===== config.mk =====
export PLATFORM = asap7
export DESIGN_NAME = rv32_fetch
export DESIGN_NICKNAME = d
export VERILOG_FILES = /design/src/rtl/rv32_fetch_pkg.sv /design/src/rtl/rv32_f_prefetch_fifo.sv /design/src/rtl/rv32_fetch.sv
export SDC_FILE = /design/constraint.sdc
export NUM_CORES = 1
export LEC_CHECK = 0
export BUFFER_PORTS_ARGS = -buffer_cell BUFx2_ASAP7_75t_R
export CORE_MARGIN = 0.75
export CORE_UTILIZATION = 45
export CORNER = TC
export CTS_CLUSTER_SIZE = 40
export DETAILED_ROUTE_END_ITERATION = 8
export GPL_ROUTABILITY_DRIVEN = 0
export HOLD_SLACK_MARGIN = 12.0
export PLACE_DENSITY = 0.76
export SLEW_MARGIN = 10
export SYNTH_ARGS = -nofsm -noshare
export SYNTH_HDL_FRONTEND = slang
export SYNTH_SLANG_ARGS = --single-unit

===== constraint.sdc =====
# times in ps, capacitances in fF
create_clock -name clk_i -period 420 [get_ports clk_i]
set_input_delay 84 -clock clk_i [delete_from_list [all_inputs] [get_ports clk_i]]
set_output_delay 84 -clock clk_i [all_outputs]
set_load 0.5 [all_outputs]

===== src/rtl/rv32_fetch_pkg.sv =====
// Shared constants and types for the instruction-fetch stage.
package rv32_fetch_pkg;

    // Canonical RISC-V NOP: addi x0, x0, 0
    localparam logic [31:0] NOP_INSTR        = 32'h0000_0013;
    localparam logic [31:0] DEFAULT_RESET_PC = 32'h0000_0000;
    localparam logic [31:0] PC_STEP          = 32'd4;

    // One prefetch buffer entry: the instruction and the PC it was fetched from.
    typedef struct packed {
        logic [31:0] pc;
        logic [31:0] instr;
    } fetch_entry_t;

    // What the fetch-to-decode register does on the next edge.
    typedef enum logic [1:0] {
        DEC_BUBBLE = 2'd0,
        DEC_HOLD   = 2'd1,
        DEC_LOAD   = 2'd2
    } dec_action_e;

    // Instruction fetches are always word aligned; drop the byte offset.
    function automatic logic [31:0] align_word(input logic [31:0] addr);
        return addr & ~32'h0000_0003;
    endfunction

endpackage


===== src/rtl/rv32_f_prefetch_fifo.sv =====
// Small prefetch FIFO between the imem response channel and decode.
// Head data is visible combinationally; a push into an empty FIFO is only
// visible at the head from the following cycle (no bypass path).
module rv32_f_prefetch_fifo #(
    parameter int unsigned DEPTH = 2,
    parameter int unsigned WIDTH = 64
) (
    input  logic                       clk_i,
    input  logic                       rst_n_i,
    input  logic                       i_push,
    input  logic                       i_pop,
    input  logic                       i_clear,
    input  logic [WIDTH-1:0]           i_data,
    output logic                       o_full,
    output logic                       o_empty,
    output logic [$clog2(DEPTH+1)-1:0] o_count,
    output logic [WIDTH-1:0]           o_head
);

    localparam int unsigned AW = $clog2(DEPTH);
    localparam int unsigned CW = $clog2(DEPTH+1);

    logic [WIDTH-1:0] r_mem [DEPTH];
    logic [AW-1:0]    r_wr_ptr;
    logic [AW-1:0]    r_rd_ptr;
    logic [CW-1:0]    r_count;

    logic w_do_push;
    logic w_do_pop;

    assign o_full  = (r_count == CW'(DEPTH));
    assign o_empty = (r_count == '0);
    assign o_count = r_count;
    assign o_head  = r_mem[r_rd_ptr];

    // A pop is only real when there is data; a push into a full FIFO is only
    // taken when the same-cycle pop frees a slot. Clear overrides both.
    assign w_do_pop  = i_pop && !i_clear && !o_empty;
    assign w_do_push = i_push && !i_clear && (!o_full || w_do_pop);

    // Storage array: written at the tail, no reset needed on the data.
    always_ff @(posedge clk_i) begin
        if (w_do_push) begin
            r_mem[r_wr_ptr] <= i_data;
        end
    end

    // Pointer and occupancy bookkeeping; DEPTH is a power of two so the
    // pointers wrap naturally.
    always_ff @(posedge clk_i or negedge rst_n_i) begin
        if (!rst_n_i) begin
            r_wr_ptr <= '0;
            r_rd_ptr <= '0;
            r_count  <= '0;
        end else if (i_clear) begin
            r_wr_ptr <= '0;
            r_rd_ptr <= '0;
            r_count  <= '0;
        end else begin
            if (w_do_push) begin
                r_wr_ptr <= r_wr_ptr + AW'(1);
            end
            if (w_do_pop) begin
                r_rd_ptr <= r_rd_ptr + AW'(1);
            end
            case ({w_do_push, w_do_pop})
                2'b10:   r_count <= r_count + CW'(1);
                2'b01:   r_count <= r_count - CW'(1);
                default: r_count <= r_count;
            endcase
        end
    end

endmodule


===== src/rtl/rv32_fetch.sv =====
// RV32 instruction-fetch stage: owns the fetch PC, issues imem requests
// under a credit scheme that always leaves room in the prefetch FIFO for
// every response, drops responses that were in flight across a redirect,
// and drives the fetch-to-decode pipeline register.
module rv32_fetch
    import rv32_fetch_pkg::*;
#(
    parameter logic [31:0] RESET_PC        = DEFAULT_RESET_PC,
    parameter int unsigned FIFO_DEPTH      = 2,
    parameter int unsigned MAX_OUTSTANDING = 2
) (
    input  logic        clk_i,
    input  logic        rst_n_i,
    input  logic        stall_d_i,
    input  logic        flush_d_i,
    input  logic        redirect_i,
    input  logic [31:0] pc_target_i,
    output logic        imem_req_o,
    output logic [31:0] imem_addr_o,
    input  logic        imem_ready_i,
    input  logic        imem_rvalid_i,
    input  logic [31:0] imem_rdata_i,
    output logic [31:0] instr_o,
    output logic [31:0] pc_o,
    output logic [31:0] pc_next_o,
    output logic        valid_o
);

    localparam int unsigned OW = $clog2(MAX_OUTSTANDING+1);
    localparam int unsigned CW = $clog2(FIFO_DEPTH+1);

    // Fetch-side state
    logic [31:0]   r_pc;
    logic [31:0]   r_rsp_pc;
    logic [OW-1:0] r_outstanding;
    logic [OW-1:0] r_discard;

    // Fetch-to-decode register
    logic [31:0]   r_instr_d;
    logic [31:0]   r_pc_d;
    logic [31:0]   r_pc_next_d;
    logic          r_valid_d;

    // Combinational
    logic [31:0]   w_target;
    logic [31:0]   w_credit_used;
    logic          w_req;
    logic          w_accept;
    logic          w_push;
    logic          w_pop;
    logic          w_fifo_full;
    logic          w_fifo_empty;
    logic [CW-1:0] w_fifo_count;
    fetch_entry_t  w_push_entry;
    fetch_entry_t  w_head;
    dec_action_e   w_dec_action;

    assign w_target = align_word(pc_target_i);

    // Requests in flight plus buffered entries may never exceed the FIFO
    // depth, so a response can always be accepted without backpressure.
    assign w_credit_used = 32'(r_outstanding) + 32'(w_fifo_count);

    // Gating with the reset keeps the request low while reset is asserted.
    // Every other term can only relax while a request waits for ready, so the
    // request and its address stay stable until accepted (or redirected).
    assign w_req = rst_n_i
                && !redirect_i
                && (r_discard == '0)
                && (32'(r_outstanding) < MAX_OUTSTANDING)
                && (w_credit_used < FIFO_DEPTH);

    assign w_accept    = w_req && imem_ready_i;
    assign imem_req_o  = w_req;
    assign imem_addr_o = r_pc;

    // A response is kept only if it belongs to the current fetch stream.
    assign w_push       = imem_rvalid_i && !redirect_i && (r_discard == '0);
    assign w_push_entry = '{pc: r_rsp_pc, instr: imem_rdata_i};

    // Decode register control: flush > stall > load. A redirect empties the
    // FIFO this cycle, so without a flush the register still takes a bubble.
    always_comb begin
        w_dec_action = DEC_BUBBLE;
        if (flush_d_i) begin
            w_dec_action = DEC_BUBBLE;
        end else if (stall_d_i) begin
            w_dec_action = DEC_HOLD;
        end else if (redirect_i) begin
            w_dec_action = DEC_BUBBLE;
        end else if (!w_fifo_empty) begin
            w_dec_action = DEC_LOAD;
        end
    end

    assign w_pop = (w_dec_action == DEC_LOAD);

    rv32_f_prefetch_fifo #(
        .DEPTH (FIFO_DEPTH),
        .WIDTH ($bits(fetch_entry_t))
    ) u_prefetch_fifo (
        .clk_i   (clk_i),
        .rst_n_i (rst_n_i),
        .i_push  (w_push),
        .i_pop   (w_pop),
        .i_clear (redirect_i),
        .i_data  (w_push_entry),
        .o_full  (w_fifo_full),
        .o_empty (w_fifo_empty),
        .o_count (w_fifo_count),
        .o_head  (w_head)
    );

    // PC, response-PC, credit and discard tracking; redirect takes priority.
    always_ff @(posedge clk_i or negedge rst_n_i) begin
        if (!rst_n_i) begin
            r_pc          <= RESET_PC;
            r_rsp_pc      <= RESET_PC;
            r_outstanding <= '0;
            r_discard     <= '0;
        end else if (redirect_i) begin
            // Nothing is issued this cycle; every request still in flight
            // (minus one answered right now, which is dropped) is stale.
            r_pc          <= w_target;
            r_rsp_pc      <= w_target;
            r_outstanding <= r_outstanding - OW'(imem_rvalid_i);
            r_discard     <= r_outstanding - OW'(imem_rvalid_i);
        end else begin
            if (w_accept) begin
                r_pc <= r_pc + PC_STEP;
            end
            if (w_push) begin
                r_rsp_pc <= r_rsp_pc + PC_STEP;
            end
            r_outstanding <= r_outstanding + OW'(w_accept) - OW'(imem_rvalid_i);
            if (imem_rvalid_i && (r_discard != '0)) begin
                r_discard <= r_discard - OW'(1);
            end
        end
    end

    // Fetch-to-decode pipeline register.
    always_ff @(posedge clk_i or negedge rst_n_i) begin
        if (!rst_n_i) begin
            r_instr_d   <= NOP_INSTR;
            r_pc_d      <= '0;
            r_pc_next_d <= '0;
            r_valid_d   <= 1'b0;
        end else begin
            case (w_dec_action)
                DEC_LOAD: begin
                    r_instr_d   <= w_head.instr;
                    r_pc_d      <= w_head.pc;
                    r_pc_next_d <= w_head.pc + PC_STEP;
                    r_valid_d   <= 1'b1;
                end
                DEC_HOLD: begin
                    r_instr_d   <= r_instr_d;
                    r_pc_d      <= r_pc_d;
                    r_pc_next_d <= r_pc_next_d;
                    r_valid_d   <= r_valid_d;
                end
                default: begin
                    r_instr_d   <= NOP_INSTR;
                    r_pc_d      <= '0;
                    r_pc_next_d <= '0;
                    r_valid_d   <= 1'b0;
                end
            endcase
        end
    end

    assign instr_o   = r_instr_d;
    assign pc_o      = r_pc_d;
    assign pc_next_o = r_pc_next_d;
    assign valid_o   = r_valid_d;

    // Protocol sanity: responses only for issued requests, FIFO never overrun.
    always_ff @(posedge clk_i) begin
        if (rst_n_i) begin
            assert (!(imem_rvalid_i && (r_outstanding == '0)));
            assert (!(w_push && w_fifo_full && !w_pop));
        end
    end

endmodule


==> metrics.md, run 1 <==
| Metric | Value |
|---|---|
| Outcome | finished clean |
| Placement Rows | 77 |
| Clock slew at reported path FFs | 16 ps |
| Post-synth top flop | DFFASRHQNx1 |
| Place WS | 20.8 ps |
| Vias | 14729 |
| Worst relative slew slack | 32.7% |
| Seq. cell area | 97.2 µm² |
| Final antenna-violating net count | 0 |
| Clock Tree Buf Depth | 3 |
| Final period util | 96.3% |
| Startpoint Class | flop |
| Cts bufs inserted | 36 |
| Placed Instances | 1861 |
| Critical Path End Type | flop |
| Synth-to-Final Area Change | 17.3% |
| Multi-input gate area | 87.5 µm² |
| Reg2Reg Depth | 8 |
| Residual DRC | 0 |
| Yosys top cell area share | 30.6% |
| Hpwl dp | 3010 µm |
| CTS tree | done |
| Syn Std Cell Area | 199 µm² |
| Critical Path RT | 496 ps |
| Distinct cells, synth | 36 |
| Power density over the cells | 11600 nW/µm² |
| VDD IR max | 5.56 mV |
| Placed instance area | 221 µm² |
| Worst hold path class | in -> async |
| First-pass GRT wire length | 6740 µm |
| Final setup fails | 0 |
| Leak | 173 nW |
| Tightest Pin Transition | 215 ps |
| Critical Path AT | 480 ps |
| Async SR Flop Fraction | 56.5% |
| Finished Cell Area | 234 µm² |
| Warnings from Yosys | 1 |
| GR Util M4 | 2.53% |
| #FFs+latches synth | 285 |
| Final core occ | 53.6% |
| Drt wl/cell | 2.20 µm |
| Post-CTS Setup Inserts | 0 |
| Syn Area/Cell | 0.141 µm² |
| Reg2Reg Setup Slack | 16 ps |
| 1st-pass router iterations | 4 |
| Die Y | 22.5 µm |
| Total of max-cap violations | 0 |
| Die area | 508 µm² |
| Max-slew violation count | 0 |
| Final worst slack | 15.7 ps |
| GR Util M2 | 25.9% |
| I/O Buffers | 192 |
| Min cycle time layout | 404 ps |
| Worst r2r src | u_prefetch_fifo.r_rd_ptr$_DFFE_PN0P_ |
| Ant diodes | 0 |
| Worst skew pair latency | 98 ps |
| Fraction of layout cells with a size suffix above 1 | 28.4% |
| CTS H-tree depth | 2 |
| Worst-case clock skew | 8.96 ps |
| Final hold vios | 0 |
| Commonest non-fill, non-tap cells in the layout | BUFx2, AO21x1, INVx1 |
| GR Util M3 | 18.5% |
| DR iter-0 viols | 413 |
| End of the worst register-to-register path | pc_next_o[30]$_DFFE_PN0N_ |
| Routed WL | 4340 µm |
| WS Path Type | reg -> reg |
| Vias per inst | 7.46 |
| Clock root buffer | BUFx4 |
| Setup TNS | 0 ps |
| Synth top area cells | DFFASRHQNx1, DFFHQNx1, AO21x1, AO32x1, NAND2x1 |
| Top delay family on crit path | compound AO/OA/AOI/OAI gates |
| Tot GR Track Use | 10.1% |
| GR peak layer | M2 |
| Most common cell after layout, fill and taps aside | BUFx2 |
| Worst Path Max Fanout | 32 |
| CP peak stage delay | 74 ps |
| GRT overflow | 0 |
| Sequential area share after synthesis | 48.7% |
| Die width | 22.5 µm |
| RSZ-0062 raised after global routing | false |
| Syn Inst Count | 1419 |
| CP Buf/Inv Count | 2 |
| Non-filler cells in the finished layout | 1974 |
| Sink Count | 285 |
| Crit path cell chain | BUFx6f, BUFx3, OR3x1, OA21x2, AO21x1, OR4x1, XOR2x2, AO32x1 |
| Core Area | 437 µm² |
| Slowest CP cell | DFFASRHQNx1 |
| Largest net degree at the start of global routing | 85 |
| IO Pins | 201 |
| Initial Util | 45.7% |
| Largest area contributor in the synthesized netlist | DFFASRHQNx1 |
| Nets@finish | 1863 |
| Vias in the first global route | 13201 |
| Max Clk Rate | 2470 MHz |
| Filler instances | 2167 |
[what timing repair did]
| item | CTS | global route |
|---|---|---|
| hold buffers | 41 | 6 |
| gates resized for setup | 0 | 0 |
| hold endpoints to repair | 73 | 9 |
| endpoints found under the setup margin | 0 | 0 |
[layout make-up]
class | instances | area share, %
flip-flops and latches | 285 | 41.6
multi-input cells | 868 | 37.4
repair buffers | 269 | 8.81
clock buffers | 62 | 4.00
tie cells | 167 | 3.12
inverters | 165 | 3.10
well taps | 154 | 1.92
clock inverters | 4 | 0.0873
[power breakdown]
group / switching, mW / internal, mW / total, mW
Clock: 0.288 / 0.416 / 0.704
Combinational: 0.353 / 0.454 / 0.807
Sequential: 0.198 / 1.02 / 1.21
[cells in the mapped netlist, types with 2 or more instances]
cell	instances
AND2x2	56
AND3x1	22
AND4x1	10
AND5x1	3
AO21x1	174
AO221x1	15
AO22x1	4
AO32x1	91
AOI21x1	27
AOI22x1	3
BUFx2	96
BUFx6f	2
DFFASRHQNx1	161
DFFHQNx1	124
INVx1	165
NAND2x1	117
NOR2x1	92
NOR3x1	4
OA211x2	6
OA21x2	58
OA31x2	3
OAI21x1	12
OAI22x1	25
OR2x2	30
OR3x1	48
OR4x1	25
OR5x1	11
XNOR2x2	12
XOR2x2	16
[metrics by stage]
stage,power [mW],hold slack (ps)
finish,2.72,11.8
global route,2.81,15.9
CTS,2.73,12.2
detailed placement,2.02,52.1
global placement,2.01,51.6
floorplan,1.90,50.2
[per-layer routing]
layer,vias up,wire [µm]
M7,-,0
M6,0,0
M5,0,152
M4,142,506
M3,1016,1960
M2,8107,1720
M1,5464,-
[cells by family (layout without fill, tap and decap cells)]
family	after synthesis	count (layout)	synth area share (%)
AOI/OAI and AO/OA	422	422	22.7
and+or+nand+nor	418	418	18.9
DFF	285	285	48.7
buffers and inverters	264	500	7.32
xor gates and xnor gates	28	28	2.25
other	2	167	0.0439
[registers in the layout (all words and copies together) (netlist names)]
signal                    flops
valid_o                       1
imem_addr_o                  30
r_rsp_pc                     30
u_prefetch_fifo.o_count       2
u_prefetch_fifo.r_wr_ptr      1
u_prefetch_fifo.r_mem       124
pc_o                         30
instr_o                      32
u_prefetch_fifo.r_rd_ptr      1
pc_next_o                    30
r_discard                     2
r_outstanding                 2
[how the worst max path moves through the flow]
| stage | from | end | slack, ps | cells past startpoint |
|---|---|---|---|---|
| floorplan | u_prefetch_fifo.r_rd_ptr$_DFFE_PN0P_ | pc_next_o[25]$_DFFE_PN0N_ | 56 | 8 |
| global placement | u_prefetch_fifo.r_rd_ptr$_DFFE_PN0P_ | pc_next_o[30]$_DFFE_PN0N_ | 22 | 8 |
| detailed placement | u_prefetch_fifo.r_rd_ptr$_DFFE_PN0P_ | pc_next_o[30]$_DFFE_PN0N_ | 21 | 8 |
| CTS | u_prefetch_fifo.r_rd_ptr$_DFFE_PN0P_ | pc_next_o[30]$_DFFE_PN0N_ | 22 | 8 |
| global route | u_prefetch_fifo.r_rd_ptr$_DFFE_PN0P_ | pc_next_o[30]$_DFFE_PN0N_ | 9 | 8 |
| finish | u_prefetch_fifo.r_rd_ptr$_DFFE_PN0P_ | pc_next_o[30]$_DFFE_PN0N_ | 16 | 8 |
(Power assumes the default switching activity.)
==> inputs of run 2 (changes only) <==
--- a/config.mk
+++ b/config.mk
@@ -7,13 +7,13 @@
 export LEC_CHECK = 0
 export BUFFER_PORTS_ARGS = -buffer_cell BUFx2_ASAP7_75t_R
 export CORE_MARGIN = 0.75
-export CORE_UTILIZATION = 45
+export CORE_UTILIZATION = 59
 export CORNER = TC
 export CTS_CLUSTER_SIZE = 40
 export DETAILED_ROUTE_END_ITERATION = 8
 export GPL_ROUTABILITY_DRIVEN = 0
 export HOLD_SLACK_MARGIN = 12.0
-export PLACE_DENSITY = 0.76
+export PLACE_DENSITY = 0.93
 export SLEW_MARGIN = 10
 export SYNTH_ARGS = -nofsm -noshare
 export SYNTH_HDL_FRONTEND = slang
==> run 2 against run 1 <==
Net effect: global-route usage rose by 2.7 points; die area fell by 22%; cell area fell by 1.0%; maximum frequency fell by 1.6%; first-iteration DRC count rose by 23%; wire length fell by 2.3%; cell count fell by 1.8%; non-clock buffer count fell by 10; via count rose by 0.90%; sequential power barely moved; combinational power rose by 1%; largest cell class unchanged; highest routed layer is now M6.
==> metrics.md, run 2 (synthesis gave the netlist of run 1 again) <==
| Metric | Value |
|---|---|
| Most common cell after layout, fill and taps aside | BUFx2 |
| Leak | 171 nW |
| Vias | 14862 |
| Critical Path AT | 482 ps |
| I/O Buffers | 192 |
| Worst-case clock skew | 9.19 ps |
| Final period util | 97.8% |
| Worst skew pair latency | 94 ps |
| WS Path Type | reg -> reg |
| Outcome | finished clean |
| Vias in the first global route | 13311 |
| Drt wl/cell | 2.19 µm |
| Routed wl M3 | 2040 µm |
| Critical Path End Type | flop |
| M4 WL | 646 µm |
| Clock slew at reported path FFs | 15 ps |
| Tot GR Track Use | 12.8% |
| Final antenna-violating net count | 0 |
| Nets@finish | 1851 |
| Worst hold path class | in -> reg |
| Ant diodes | 0 |
| Critical Path RT | 491 ps |
| VDD IR max | 3.60 mV |
| Max Clk Rate | 2430 MHz |
| Core Area | 332 µm² |
| Largest net degree at the start of global routing | 124 |
| Cts bufs inserted | 34 |
| Filler instances | 1536 |
| CTS tree | done |
| Post-CTS Setup Inserts | 0 |
| Tightest Pin Transition | 160 ps |
| Initial Util | 60.0% |
| Startpoint Class | flop |
| Placement Rows | 67 |
| Reg2Reg Depth | 8 |
| Max FFs per register | 124 |
| Critical Path End | pc_next_o[30]$_DFFE_PN0N_ |
| Hpwl dp | 2970 µm |
| Crit path from | u_prefetch_fifo.r_rd_ptr$_DFFE_PN0P_ |
| Max-slew violation count | 0 |
| Routed WL | 4240 µm |
| Residual DRC | 0 |
| End of the worst register-to-register path | pc_next_o[30]$_DFFE_PN0N_ |
| Final setup fails | 0 |
| GRT overflow | 0 |
| Commonest non-fill, non-tap cells in the layout | BUFx2, AO21x1, INVx1 |
| Vias per inst | 7.66 |
| 1st-pass router iterations | 4 |
| Final core occ | 69.7% |
| Reg with most FFs | u_prefetch_fifo.r_mem |
| Synth-to-Final Area Change | 16.1% |
| Min cycle time layout | 411 ps |
| Setup TNS | 0 ps |
| Worst Path Max Fanout | 33 |
| Power density over the cells | 11400 nW/µm² |
| Clock Tree Buf Depth | 3 |
| Fraction of layout cells with a size suffix above 1 | 27.9% |
| Sink Count | 285 |
| Worst relative slew slack | 50.0% |
| Die area | 395 µm² |
| RSZ-0062 raised after global routing | false |
| Final hold vios | 0 |
| Reg2Reg Setup Slack | 9 ps |
| Clock root buffer | BUFx4 |
| IO Pins | 201 |
| Total of max-cap violations | 0 |
| Worst r2r src | u_prefetch_fifo.r_rd_ptr$_DFFE_PN0P_ |
| Die Y | 19.9 µm |
| DRT M2 WL | 1410 µm |
| Die width | 19.9 µm |
| CTS H-tree depth | 2 |
| First-pass GRT wire length | 6630 µm |
| DR iter-0 viols | 510 |
[run 2: cell types whose count changed in the layout (fill, tap and decap cells not counted)]
cell	before	now
BUFx2	246	238
BUFx10	4	1
INVx1	167	164
INVx3	2	4
INVx4	0	1
BUFx6f	5	9
BUFx4	9	7
BUFx8	36	30
[run 2: worst min path at each step]
stage                                        endpoint  slack, ps                              startpoint  cells after the start
2_1_floorplan  u_prefetch_fifo.r_mem[0][46]$_DFFE_PP_         50  u_prefetch_fifo.r_mem[0][46]$_DFFE_PP_                      1
3_3_place_gp   u_prefetch_fifo.r_mem[0][63]$_DFFE_PP_         52  u_prefetch_fifo.r_mem[0][63]$_DFFE_PP_                      1
3_5_place_dp   u_prefetch_fifo.r_mem[1][63]$_DFFE_PP_         52  u_prefetch_fifo.r_mem[1][63]$_DFFE_PP_                      1
4_1_cts         u_prefetch_fifo.r_mem[0][9]$_DFFE_PP_         12                         imem_rdata_i[9]                      2
5_1_grt        u_prefetch_fifo.r_mem[0][22]$_DFFE_PP_         12                        imem_rdata_i[22]                      2
6_report       u_prefetch_fifo.r_mem[0][22]$_DFFE_PP_         18                        imem_rdata_i[22]                      2
[run 2: metal layers]
metal / global-route usage, % / share of wire (%)
M2: 30.9 / 33
M3: 25.5 / 48
M4: 3.36 / 15
M5: 2.97 / 3.4
M6: 0 / 0.071
M7: 0 / 0
[run 2: cell type report]
type                            count  area (µm²)  share of cell area, %
Clock buffer                       57        7.70                   3.32
Clock inverter                      4       0.292                  0.126
Inverter                          165        7.26                   3.14
Multi-Input combinational cell    868        87.5                   37.8
Sequential cell                   285        97.2                   42.0
Tap cell                          134        3.91                   1.69
Tie cell                          167        7.30                   3.15
Timing Repair Buffer              259        20.4                   8.81
[run 2: per-stage QoR]
step	power (mW)	instances	hold WS (ps)	setup WS, ps	cell area (µm²)
finish	2.65	1939	17.5	9.15	232
global route	2.72	1939	12.1	4.07	232
CTS	2.63	1921	12.2	14.6	230
detailed placement	2.03	1844	52.5	14.3	221
global placement	2.01	1844	52.5	21.1	221
floorplan	1.90	1584	50.2	56.1	207
[run 2: critical path, stage by stage (launching register included)]
cell and delay, ps:
DFFASRHQNx1 66, BUFx6f 33, INVx4 29, BUFx6f 31, AO21x1 34, OR5x1 64
OR4x1 57, XOR2x2 40, AO32x1 23
[run 2: power by group]
part	total [mW]	leakage (nW)	internal [mW]	switching (mW)
combinational	0.816	108	0.458	0.358
clock	0.613	10.1	0.332	0.280
sequential	1.22	53.0	1.02	0.201
[run 2: what timing repair did]
item | in CTS | in global routing
endpoints found under the setup margin | 0 | 1
hold endpoints to repair | 21 | 31
hold buffers | 16 | 17
gates resized for setup | 0 | 1
==> inputs of run 3 (changes only) <==
--- a/config.mk
+++ b/config.mk
@@ -6,14 +6,16 @@
 export NUM_CORES = 1
 export LEC_CHECK = 0
 export BUFFER_PORTS_ARGS = -buffer_cell BUFx2_ASAP7_75t_R
+export CAP_MARGIN = 20
 export CORE_MARGIN = 0.75
-export CORE_UTILIZATION = 59
+export CORE_UTILIZATION = 53
 export CORNER = TC
 export CTS_CLUSTER_SIZE = 40
 export DETAILED_ROUTE_END_ITERATION = 8
 export GPL_ROUTABILITY_DRIVEN = 0
 export HOLD_SLACK_MARGIN = 12.0
-export PLACE_DENSITY = 0.93
+export MAX_ROUTING_LAYER = M5
+export PLACE_DENSITY = 0.88
 export SLEW_MARGIN = 10
 export SYNTH_ARGS = -nofsm -noshare
 export SYNTH_HDL_FRONTEND = slang
==> constraint.sdc (replaced) <==
# times in ps, capacitances in fF
create_clock -name clk_i -period 340 [get_ports clk_i]
set_input_delay 68 -clock clk_i [delete_from_list [all_inputs] [get_ports clk_i]]
set_output_delay 68 -clock clk_i [all_outputs]
set_load 0.5 [all_outputs]
==> run 3 against run 2 <==
Net effect: the run now ends with negative setup slack unresolved; clock power increased by 26%; maximum frequency increased by 15%; wire length increased by 3.0%; die area increased by 10%; via count increased by 4.1%; count of clock-buffer cells in the layout decreased by 2; sequential cell count unchanged; highest routed layer is now M5.
==> metrics.md, run 3 (synthesis gave the netlist of run 1 again) <==
| Metric | Value |
|---|---|
| End of the worst register-to-register path | pc_next_o[30]$_DFFE_PN0N_ |
| Clock power share | 22.8% |
| Tot GR Track Use | 15.4% |
| Most common cell after layout, fill and taps aside | BUFx2 |
| Worst hold path class | in -> async |
| Worst skew pair latency | 96 ps |
| Synth-to-Final Area Change | 22.1% |
| GR peak layer | M2 |
| Total of max-cap violations | 0 |
| Residual DRC | 0 |
| Cts bufs inserted | 34 |
| Worst Path Max Fanout | 12 |
| Startpoint Class | flop |
| Failing checks | negative setup slack |
| GRT overflow | 0 |
| Leak | 188 nW |
| CTS H-tree depth | 2 |
| Clock Tree Buf Depth | 3 |
| Final antenna-violating net count | 0 |
| Hpwl dp | 3060 µm |
| Reg with most FFs | u_prefetch_fifo.r_mem |
| Max-slew violation count | 0 |
| I/O Buffers | 192 |
| Die area | 437 µm² |
| Final worst slack | -17.4 ps |
| Initial Util | 53.7% |
| Critical Path RT | 412 ps |
| Core Area | 372 µm² |
| Power density over the cells | 13900 nW/µm² |
| WS Path Type | reg -> reg |
| GR Util M2 | 29.2% |
| Critical Path End Type | flop |
| Reg2Reg Depth | 7 |
| Fraction of layout cells with a size suffix above 1 | 33.1% |
| Nets@finish | 1987 |
| Final setup fails | 5 |
| First-pass GRT wire length | 6870 µm |
| Worst-case clock skew | 8.98 ps |
| Min cycle time layout | 357 ps |
| Non-filler cells in the finished layout | 2084 |
| Clock slew at reported path FFs | 16 ps |
| Sink Count | 285 |
| Die Y | 20.9 µm |
| Worst relative slew slack | 13.2% |
| Vias per inst | 7.42 |
| VDD IR max | 4.76 mV |
| Tightest Pin Transition | 278 ps |
| Clock root buffer | BUFx4 |
| 1st-pass router iterations | 4 |
| Ant diodes | 0 |
| Sw frac | 31.6% |
| Worst r2r src | u_prefetch_fifo.r_rd_ptr$_DFFE_PN0P_ |
| Final core occ | 65.5% |
| Die width | 20.9 µm |
| Drt wl/cell | 2.10 µm |
| Part of the power in registers | 43.8% |
| Vias in the first global route | 13816 |
| Final hold vios | 0 |
| Combinational Power Share | 33.4% |
| Max FFs per register | 124 |
| Largest net degree at the start of global routing | 85 |
| DR iter-0 viols | 537 |
| Place WS | -21.4 ps |
| Outcome | finished with violations |
| GR Util M4 | 2.59% |
| IO Pins | 201 |
| Vias | 15464 |
| Reg2Reg Setup Slack | -17 ps |
| CTS tree | done |
| Placement Rows | 71 |
| Routed WL | 4370 µm |
| GR Util M3 | 23.4% |
| Placed Instances | 1912 |
| Int Pwr | 2.32 mW |
| Critical Path AT | 430 ps |
| RSZ-0062 raised after global routing | true |
| Final period util | 105% |
| Commonest non-fill, non-tap cells in the layout | BUFx2, AO21x1, INVx1 |
| Max Clk Rate | 2800 MHz |
| NetSw | 1.07 mW |
[run 3: changes by cell type in the layout (fill, tap and decap cells not counted), sizes merged]
cell | previous run | this run
INV | 169 | 172
BUF | 316 | 449
AO21 | 174 | 175
[run 3: repair_timing]
action	CTS	global route
resized for setup	7	2
cloned	1	1
setup buffers	3	7
setup endpoints to repair	19	13
hold buffers	84	14
pin swaps	2	3
endpoints found under the hold margin	113	20
[run 3: cell type report]
cell class | instances | area [µm²]
Multi-Input combinational cell | 869 | 87.8
Inverter | 165 | 7.26
Fill cell | 1693 | 128
Tap cell | 142 | 4.14
Timing Repair Buffer | 394 | 31.6
Clock inverter | 7 | 0.496
Tie cell | 167 | 7.30
Clock buffer | 55 | 7.68
Sequential cell | 285 | 97.2
[run 3: power groups by stage]
| stage | sequential [mW] | combinational [mW] | clock (mW) |
|---|---|---|---|
| 2_1_floorplan | 1.48 | 0.867 | 0 |
| 3_3_place_gp | 1.50 | 1.05 | 0 |
| 3_5_place_dp | 1.50 | 1.07 | 0 |
| 4_1_cts | 1.48 | 1.10 | 0.773 |
| 5_1_grt | 1.50 | 1.18 | 0.805 |
| 6_report | 1.48 | 1.13 | 0.772 |
[run 3: worst max-delay path by stage]
| stage | startpoint | end | cells past startpoint |
|---|---|---|---|
| 4_1_cts | u_prefetch_fifo.r_rd_ptr$_DFFE_PN0P_ | pc_next_o[30]$_DFFE_PN0N_ | 7 |
| 3_5_place_dp | u_prefetch_fifo.r_rd_ptr$_DFFE_PN0P_ | pc_next_o[30]$_DFFE_PN0N_ | 8 |
| 6_report | u_prefetch_fifo.r_rd_ptr$_DFFE_PN0P_ | pc_next_o[30]$_DFFE_PN0N_ | 7 |
| 2_1_floorplan | u_prefetch_fifo.r_rd_ptr$_DFFE_PN0P_ | pc_next_o[30]$_DFFE_PN0N_ | 7 |
| 5_1_grt | u_prefetch_fifo.r_rd_ptr$_DFFE_PN0P_ | pc_next_o[30]$_DFFE_PN0N_ | 7 |
| 3_3_place_gp | u_prefetch_fifo.r_rd_ptr$_DFFE_PN0P_ | pc_next_o[30]$_DFFE_PN0N_ | 8 |
[run 3: worst max-delay path, cell delays in order (launching register included)]
cell	delay [ps]
DFFASRHQNx1	69
BUFx6f	30
OR4x1	35
OA31x2	30
OR5x1	56
OR4x1	53
XOR2x2	38
AO32x1	23
[run 3: per-layer routing]
| layer | share of wire (%) | wire [µm] |
|---|---|---|
| M7 | 0 | 0 |
| M5 | 3.1 | 134 |
| M6 | 0 | 0 |
| M3 | 48 | 2110 |
| M2 | 35 | 1520 |
| M4 | 14 | 597 |
[run 3: stage by stage]
step                      power, mW  cell area, µm²  hold slack, ps  TNS, ps
after floorplan                2.35             207            41.3    -50.3
after global placement         2.55             227            51.6    -75.5
after detailed placement       2.58             227            52.6     -121
after CTS                      3.36             242            12.1    -33.3
after global routing           3.48             243            12.5    -79.4
final                          3.39             243            14.1    -42.8
